`src/rtl/data_mem_unit.sv`:
```
// data_mem_unit
//   Data-memory stage of the RISC-V core. It performs one load or store per
//   request against a DEPTH x 32-bit flop-array memory. Byte, half and word
//   sizing and sign/zero extension follow the RISC-V funct3 encoding.
//   Requests and responses use valid/ready handshakes, sequenced by a
//   three-state FSM (IDLE -> ACCESS -> RESP).
//
// Ports
//   Clock         in   rising-edge clock
//   Reset         in   asynchronous, active-high reset (also clears memory)
//   req_valid     in   request present
//   req_ready     out  request accepted when high (IDLE only)
//   req_we        in   1 = store, 0 = load
//   req_addr      in   word index
//   req_byte_off  in   byte offset within the word
//   req_funct3    in   RISC-V funct3 size/sign code
//   req_wdata     in   store data, LSB-aligned
//   rsp_valid     out  response present (RESP state)
//   rsp_ready     in   consumer accepts the response
//   rsp_rdata     out  extended load result; 0 for stores and errors
//   rsp_err       out  misaligned or unsupported request
module data_mem_unit #(
    parameter int ADDR_W = 5,
    parameter int DEPTH  = 32
) (
    input  logic              Clock,
    input  logic              Reset,
    input  logic              req_valid,
    output logic              req_ready,
    input  logic              req_we,
    input  logic [ADDR_W-1:0] req_addr,
    input  logic [1:0]        req_byte_off,
    input  logic [2:0]        req_funct3,
    input  logic [31:0]       req_wdata,
    output logic              rsp_valid,
    input  logic              rsp_ready,
    output logic [31:0]       rsp_rdata,
    output logic              rsp_err
);

    typedef enum logic [1:0] {
        IDLE,
        ACCESS,
        RESP
    } state_t;

    state_t state;
    state_t next_state;

    logic              cap_we;
    logic [ADDR_W-1:0] cap_addr;
    logic [1:0]        cap_off;
    logic [2:0]        cap_f3;
    logic [31:0]       cap_wdata;

    logic [31:0] mem [DEPTH];

    logic [31:0] word;
    logic [7:0]  sel_byte;
    logic [15:0] sel_half;
    logic        err;
    logic [31:0] load_val;
    logic [3:0]  byte_en;
    logic [31:0] wr_data;

    // FSM state register
    always_ff @(posedge Clock or posedge Reset) begin
        if (Reset) begin
            state <= IDLE;
        end else begin
            state <= next_state;
        end
    end

    // FSM next state and handshake outputs
    always_comb begin
        next_state = state;
        req_ready  = 1'b0;
        rsp_valid  = 1'b0;
        case (state)
            IDLE: begin
                req_ready = 1'b1;
                if (req_valid) next_state = ACCESS;
            end
            ACCESS: begin
                next_state = RESP;
            end
            RESP: begin
                rsp_valid = 1'b1;
                if (rsp_ready) next_state = IDLE;
            end
            default: next_state = IDLE;
        endcase
    end

    // Request capture
    always_ff @(posedge Clock or posedge Reset) begin
        if (Reset) begin
            cap_we    <= 1'b0;
            cap_addr  <= '0;
            cap_off   <= '0;
            cap_f3    <= '0;
            cap_wdata <= '0;
        end else if (state == IDLE && req_valid) begin
            cap_we    <= req_we;
            cap_addr  <= req_addr;
            cap_off   <= req_byte_off;
            cap_f3    <= req_funct3;
            cap_wdata <= req_wdata;
        end
    end

    // Decode of the captured request: error detection, load extraction,
    // and store lane enables. Store data is replicated across lanes so the
    // byte enables alone pick the destination.
    always_comb begin
        word     = mem[cap_addr];
        err      = 1'b0;
        load_val = '0;
        byte_en  = '0;
        wr_data  = cap_wdata;

        case (cap_off)
            2'd0:    sel_byte = word[7:0];
            2'd1:    sel_byte = word[15:8];
            2'd2:    sel_byte = word[23:16];
            default: sel_byte = word[31:24];
        endcase
        sel_half = cap_off[1] ? word[31:16] : word[15:0];

        if (cap_we) begin
            case (cap_f3)
                3'b000: begin
                    wr_data = {4{cap_wdata[7:0]}};
                    case (cap_off)
                        2'd0:    byte_en = 4'b0001;
                        2'd1:    byte_en = 4'b0010;
                        2'd2:    byte_en = 4'b0100;
                        default: byte_en = 4'b1000;
                    endcase
                end
                3'b001: begin
                    wr_data = {2{cap_wdata[15:0]}};
                    if (cap_off[0]) err = 1'b1;
                    else            byte_en = cap_off[1] ? 4'b1100 : 4'b0011;
                end
                3'b010: begin
                    if (cap_off != 2'd0) err = 1'b1;
                    else                 byte_en = 4'b1111;
                end
                default: err = 1'b1;
            endcase
        end else begin
            case (cap_f3)
                3'b000: load_val = {{24{sel_byte[7]}}, sel_byte};
                3'b001: begin
                    if (cap_off[0]) err = 1'b1;
                    else            load_val = {{16{sel_half[15]}}, sel_half};
                end
                3'b010: begin
                    if (cap_off != 2'd0) err = 1'b1;
                    else                 load_val = word;
                end
                3'b100: load_val = {24'h0, sel_byte};
                3'b101: begin
                    if (cap_off[0]) err = 1'b1;
                    else            load_val = {16'h0, sel_half};
                end
                default: err = 1'b1;
            endcase
        end
    end

    // Memory array: cleared by Reset, written at the ACCESS edge of a
    // valid store
    always_ff @(posedge Clock or posedge Reset) begin
        if (Reset) begin
            for (int unsigned i = 0; i < DEPTH; i++) begin
                mem[i[ADDR_W-1:0]] <= '0;
            end
        end else if (state == ACCESS && cap_we && !err) begin
            for (int unsigned b = 0; b < 4; b++) begin
                if (byte_en[b]) mem[cap_addr][b*8 +: 8] <= wr_data[b*8 +: 8];
            end
        end
    end

    // Response registers, loaded at the ACCESS edge and held through RESP
    always_ff @(posedge Clock or posedge Reset) begin
        if (Reset) begin
            rsp_rdata <= '0;
            rsp_err   <= 1'b0;
        end else if (state == ACCESS) begin
            rsp_rdata <= (cap_we || err) ? 32'h0 : load_val;
            rsp_err   <= err;
        end
    end

endmodule

```
`config.mk`:
```
export PLATFORM = asap7
export DESIGN_NAME = data_mem_unit
export DESIGN_NICKNAME = d
export VERILOG_FILES = /design/src/rtl/data_mem_unit.sv
export SDC_FILE = /design/constraint.sdc
export NUM_CORES = 2
export LEC_CHECK = 0
export BUFFER_PORTS_ARGS = -buffer_cell BUFx4_ASAP7_75t_R
export CORE_AREA = 1.5 1.5 38.3 38.5
export CORNER = TC
export DETAILED_ROUTE_END_ITERATION = 8
export DIE_AREA = 0 0 39.8 40
export PLACE_DENSITY = 0.82
export SLEW_MARGIN = 20
export SYNTH_ARGS = -nofsm -noshare
export SYNTH_HDL_FRONTEND = slang
export SYNTH_SLANG_ARGS = --single-unit
```
`constraint.sdc`:
```
# times in ps, capacitances in fF
create_clock -name Clock -period 4570 [get_ports Clock]
set_input_delay 457 -clock Clock [delete_from_list [all_inputs] [get_ports Clock]]
set_output_delay 457 -clock Clock [all_outputs]
set_load 2 [all_outputs]
```
# After elaboration in Yosys (flattened, before gate mapping)
# Cells that the tools add are included.
# W data, S select, Z words.
# word_totals
reg_bits	1102
output_inout_bits	35
word_cells	114
inputBits	47
# classes
reduce_logical	13
n_eq_ne	10
n_lt_le_gt_ge	2
bitwise_logic	1
n_mux	48
# ops
operator	n
$mux W1024	7
$bwmux W1024	4
$demux W32 S5	4
$mux W32	8
$bmux W32 S5	1
$pmux W32 S5	1
$pmux W32 S2	1
$mux W16	3
$mux W24	1
$pmux W4 S3	2
$pmux W8 S3	1
$mux W4	4
$mux W8	1
$eq A3 B3 Y1 const B	2
$ge A6 B6 Y1 const B	1
$lt A6 B1 Y1 const B	1
$not A5 Y6	1
$pmux W1 S3	2
$pmux W2 S3	1
$mux W1	5
$eq A2 B1 Y1 const B	2
$eq A2 B2 Y1 const B	2
$logic_and A1 B1 Y1	4
$logic_not A2 Y1	2
other kinds (10)	13

# Longest topological paths before layout
# logic_depth
word_depth	16
mapped_depth	12
ltp_nobuf	8

# Worst setup path after synthesis
# OpenSTA, ideal clock, no wires.
# synth_path
kind	reg-to-output
startpoint	register state[1]
endpoint	output req_ready
path_stages_with_launch	5
n_path_buf	3
t_required_ps	4113.0
arrival_ps	170.1
slack_ps	3942.9
path_cell_list	DFFASRHQNx1 BUFx2 AND2x2 BUFx2 BUFx2
# synth_via
elab_chain_cells	2
# synth_lines
item	line_no	text
from (decl)	47	state_t state;
from (signal assigned)	71	state <= next_state;
$logic_not A2 Y1	80	case (state)
$mux W1	80	
to (decl)	29	output logic req_ready,
# Every way passes these cells.

==> impl_metrics.toml <==
[worst_setup_path]
crit_path_top_delay_cell = "BUFx3"
crit_path_max_fanout = 69
crit_chain = "BUFx4 -> INVx4 -> BUFx10 -> BUFx3 -> BUFx3 -> BUFx3"
cpPeakStageDelay_ps = 118
path_class = "input pin to async pin"
startpoint_type = "input pin"
arrival_ps = 979
path_delay_family = "buffers and inverters"
required_ps = 4702
worst-path-buf-inv = 6
crit_top_cell = "BUFx3"
cp-end-kind = "async pin"

[clocking]
post_cts.repair.setup_buffers = 0
clk_pin_slew_ps = 18
postCtsHoldBufs = 0
numCtsBuffers = 59
cts_root_buffer = "BUFx8"
htreeDepth = 2
cts_tree = "built"
cts-resized-gates = 0
clock_path_buffers = 3
clock_sinks = 1102
clk_latency_ps = 116

[route]
drtPass1Iterations = 5
vias_per_cell = 8.378
via_count = 59644
ant_nets = 0
drc = 0
wirelength_mm = 20.94
drtIter0Drc = 2057
route.m3.wl_mm = 10.11
wl_m2_mm = 6.052
detail_route.wl_per_cell_um = 2.941
routed-wl-m4_mm = 4.201

[power]
power_density_mw_per_mm2 = 881.7
power.total_mw = 0.8020
p_leak_nw = 693.0
irDropWorstVdd_mv = 0.9105

[global_routing]
grt_usage = 0.1531
m4_usage = 0.06475
grtUsagem2 = 0.3636
grt.overflow.total = 0
grt_pass1_vias = 50270
grt-busiest-layer = "M2"
grt_max_degree = 147
grt_pass1_wl_mm = 30.67
grtUsagem3 = 0.3037

[cells_and_area]
synthToLayoutAreaGrowth_pct = 7.442
layout.nets = 6776
n_antenna_cell = 0
drive_gt1_frac = 0.2462

[sta]
setup_violations = 0
fin_worst_skew_ps = 15.18
setup_tns_ps = 0
setup_ws_ps = 3723
fin_crit_sh = 0.1854
max_slew_margin = 0.03198
finalHoldWorstSlack_ps = 57.58
min_period_ps = 847.2
rsz0062_at_grt = "false"
fmax_mhz = 1180
worst_slew_pin_slew_ps = 309.8
hold_viol = 0
slew_violations = 0

[yosys]
avgSynthCellArea_um2 = 0.1429
syn-cell-area_um2 = 846.6
ys_ff_latch = 1102
syn_inst = 5926
synth.yosys.seq_area_share = 0.4934
yosysUniqueCellTypes = 30
yosysWarnings = 1

[placed_design]
pre_cts_slack_ps = 3626
io_buffers = 81
place_congestion = 0.6049
place_hpwl_mm = 13.78

[floorplanning]
io_pins = 82
chipWidth_um = 39.80
initial_core_util = 0.6269
die_h_um = 40
fp-row-count = 136
core_mm2 = 0.001350
die_area_mm2 = 0.001592

[job]
cap_viol_max_count = 0

[run_status]
status = "finished clean"

[min_path]
holdCritPathClass = "register to register"
-- worst register-to-register path: stages, from the launching register on --
cell	delay [ps]
DFFASRHQNx1	165
INVx11	60
BUFx24	74
BUFx10	180
NAND2x1	75
AO33x2	39
OR5x1	42
OR2x2	34
AO22x1	26
OA21x2	53
OA211x2	47
-- final timing paths --
kind	start	endpoint	slack, ps	cells past startpoint
setup / recovery	Reset	mem[917]	3723	6
setup reg to reg	cap_addr[1]	rsp_rdata[28]	3755	10
hold / removal	mem[609]	mem[609]	58	1
min in group asynchronous	Reset	mem[100]	359	2
hold reg to reg	mem[609]	mem[609]	58	1
max in group Clock	state[1]	req_ready	3746	3
-- cell usage after synthesis, drive strengths merged --
cell type	number	area [um^2]
AND2	84	7.407
AND3	88	7.727
AND4	9	0.9185
AO21	425	37.18
AO22	16	2.100
AO221	9	1.312
AO32	14	1.633
AO33	38	5.540
AOI21	131	15.28
BUF	527	40.46
DFFASRHQN	1102	417.7
INV	498	21.87
NAND2	1206	105.5
NOR2	320	28.11
OA21	712	72.67
OA211	464	54.12
OAI21	1	0.1166
OR2	83	7.261
OR3	57	4.986
OR4	126	12.86
OR5	15	1.750
TIEHI	1	0.04374
-- metal layers --
metal	vias up	share of wire
M7	-	0
M6	2	0.0011
M5	22	0.026
M4	389	0.20
M3	5829	0.48
M2	33189	0.29
M1	20213	-
-- layout make-up --
class / instances / area (um^2)
Timing Repair Buffer: 168 / 19.84
Multi-Input combinational cell: 3798 / 366.5
Fill cell: 6753 / 440.8
Sequential cell: 1102 / 417.7
Inverter: 498 / 22.03
Clock inverter: 14 / 1.254
Tap cell: 341 / 9.944
Tie cell: 1102 / 48.20
Clock buffer: 96 / 24.10
-- logic make-up after synthesis --
family | after synthesis | synth area share
AND/OR/NAND/NOR | 1988 | 0.2085
buffers and inverters | 1025 | 0.07362
flip-flops | 1102 | 0.4934
other | 1 | 0.00005167
AO/OA/AOI/OAI | 1810 | 0.2244
-- cell usage in the layout (no fill, tap or decap), types with 38 or more instances in the layout --
cell	netlist	final
OA211x2	464	464
INVx1	493	492
TIEHIx1	1	1102
OR4x1	126	126
AO33x2	38	38
AO21x1	425	425
OR2x2	83	83
AOI21x1	131	131
DFFASRHQNx1	1102	1102
OA21x2	712	712
NAND2x1	1206	1206
AND3x1	86	86
BUFx16f	0	58
OR3x1	57	57
NOR2x1	318	318
BUFx4	0	81
BUFx3	104	59
AND2x2	83	83
-- flip-flops by register name, indices dropped and copies added (netlist names) --
register and cells:
mem 1024, cap_wdata 32, rsp_rdata 32, cap_addr 5
cap_f3 3, cap_off 2, state 2, cap_we 1
rsp_err 1
-- report_power, final --
part	switching, mW	total, mW	internal (mW)	leakage (nW)
Sequential	0.0207	0.219	0.198	158
Combinational	0.237	0.371	0.133	497
Clock	0.101	0.212	0.111	38.4
Total	0.359	0.802	0.442	693
-- metrics by stage --
step                utilization  cell area, um^2  instances
floorplan                     -            894.7       7027
global route             0.6736            909.6       7119
finish                   0.6736            909.6       7119
CTS                      0.6705            905.4       7103
detailed placement       0.6517            880.0       6993
global placement         0.6514            879.6       6992
No activity file was read; power rests on OpenSTA's default activity.
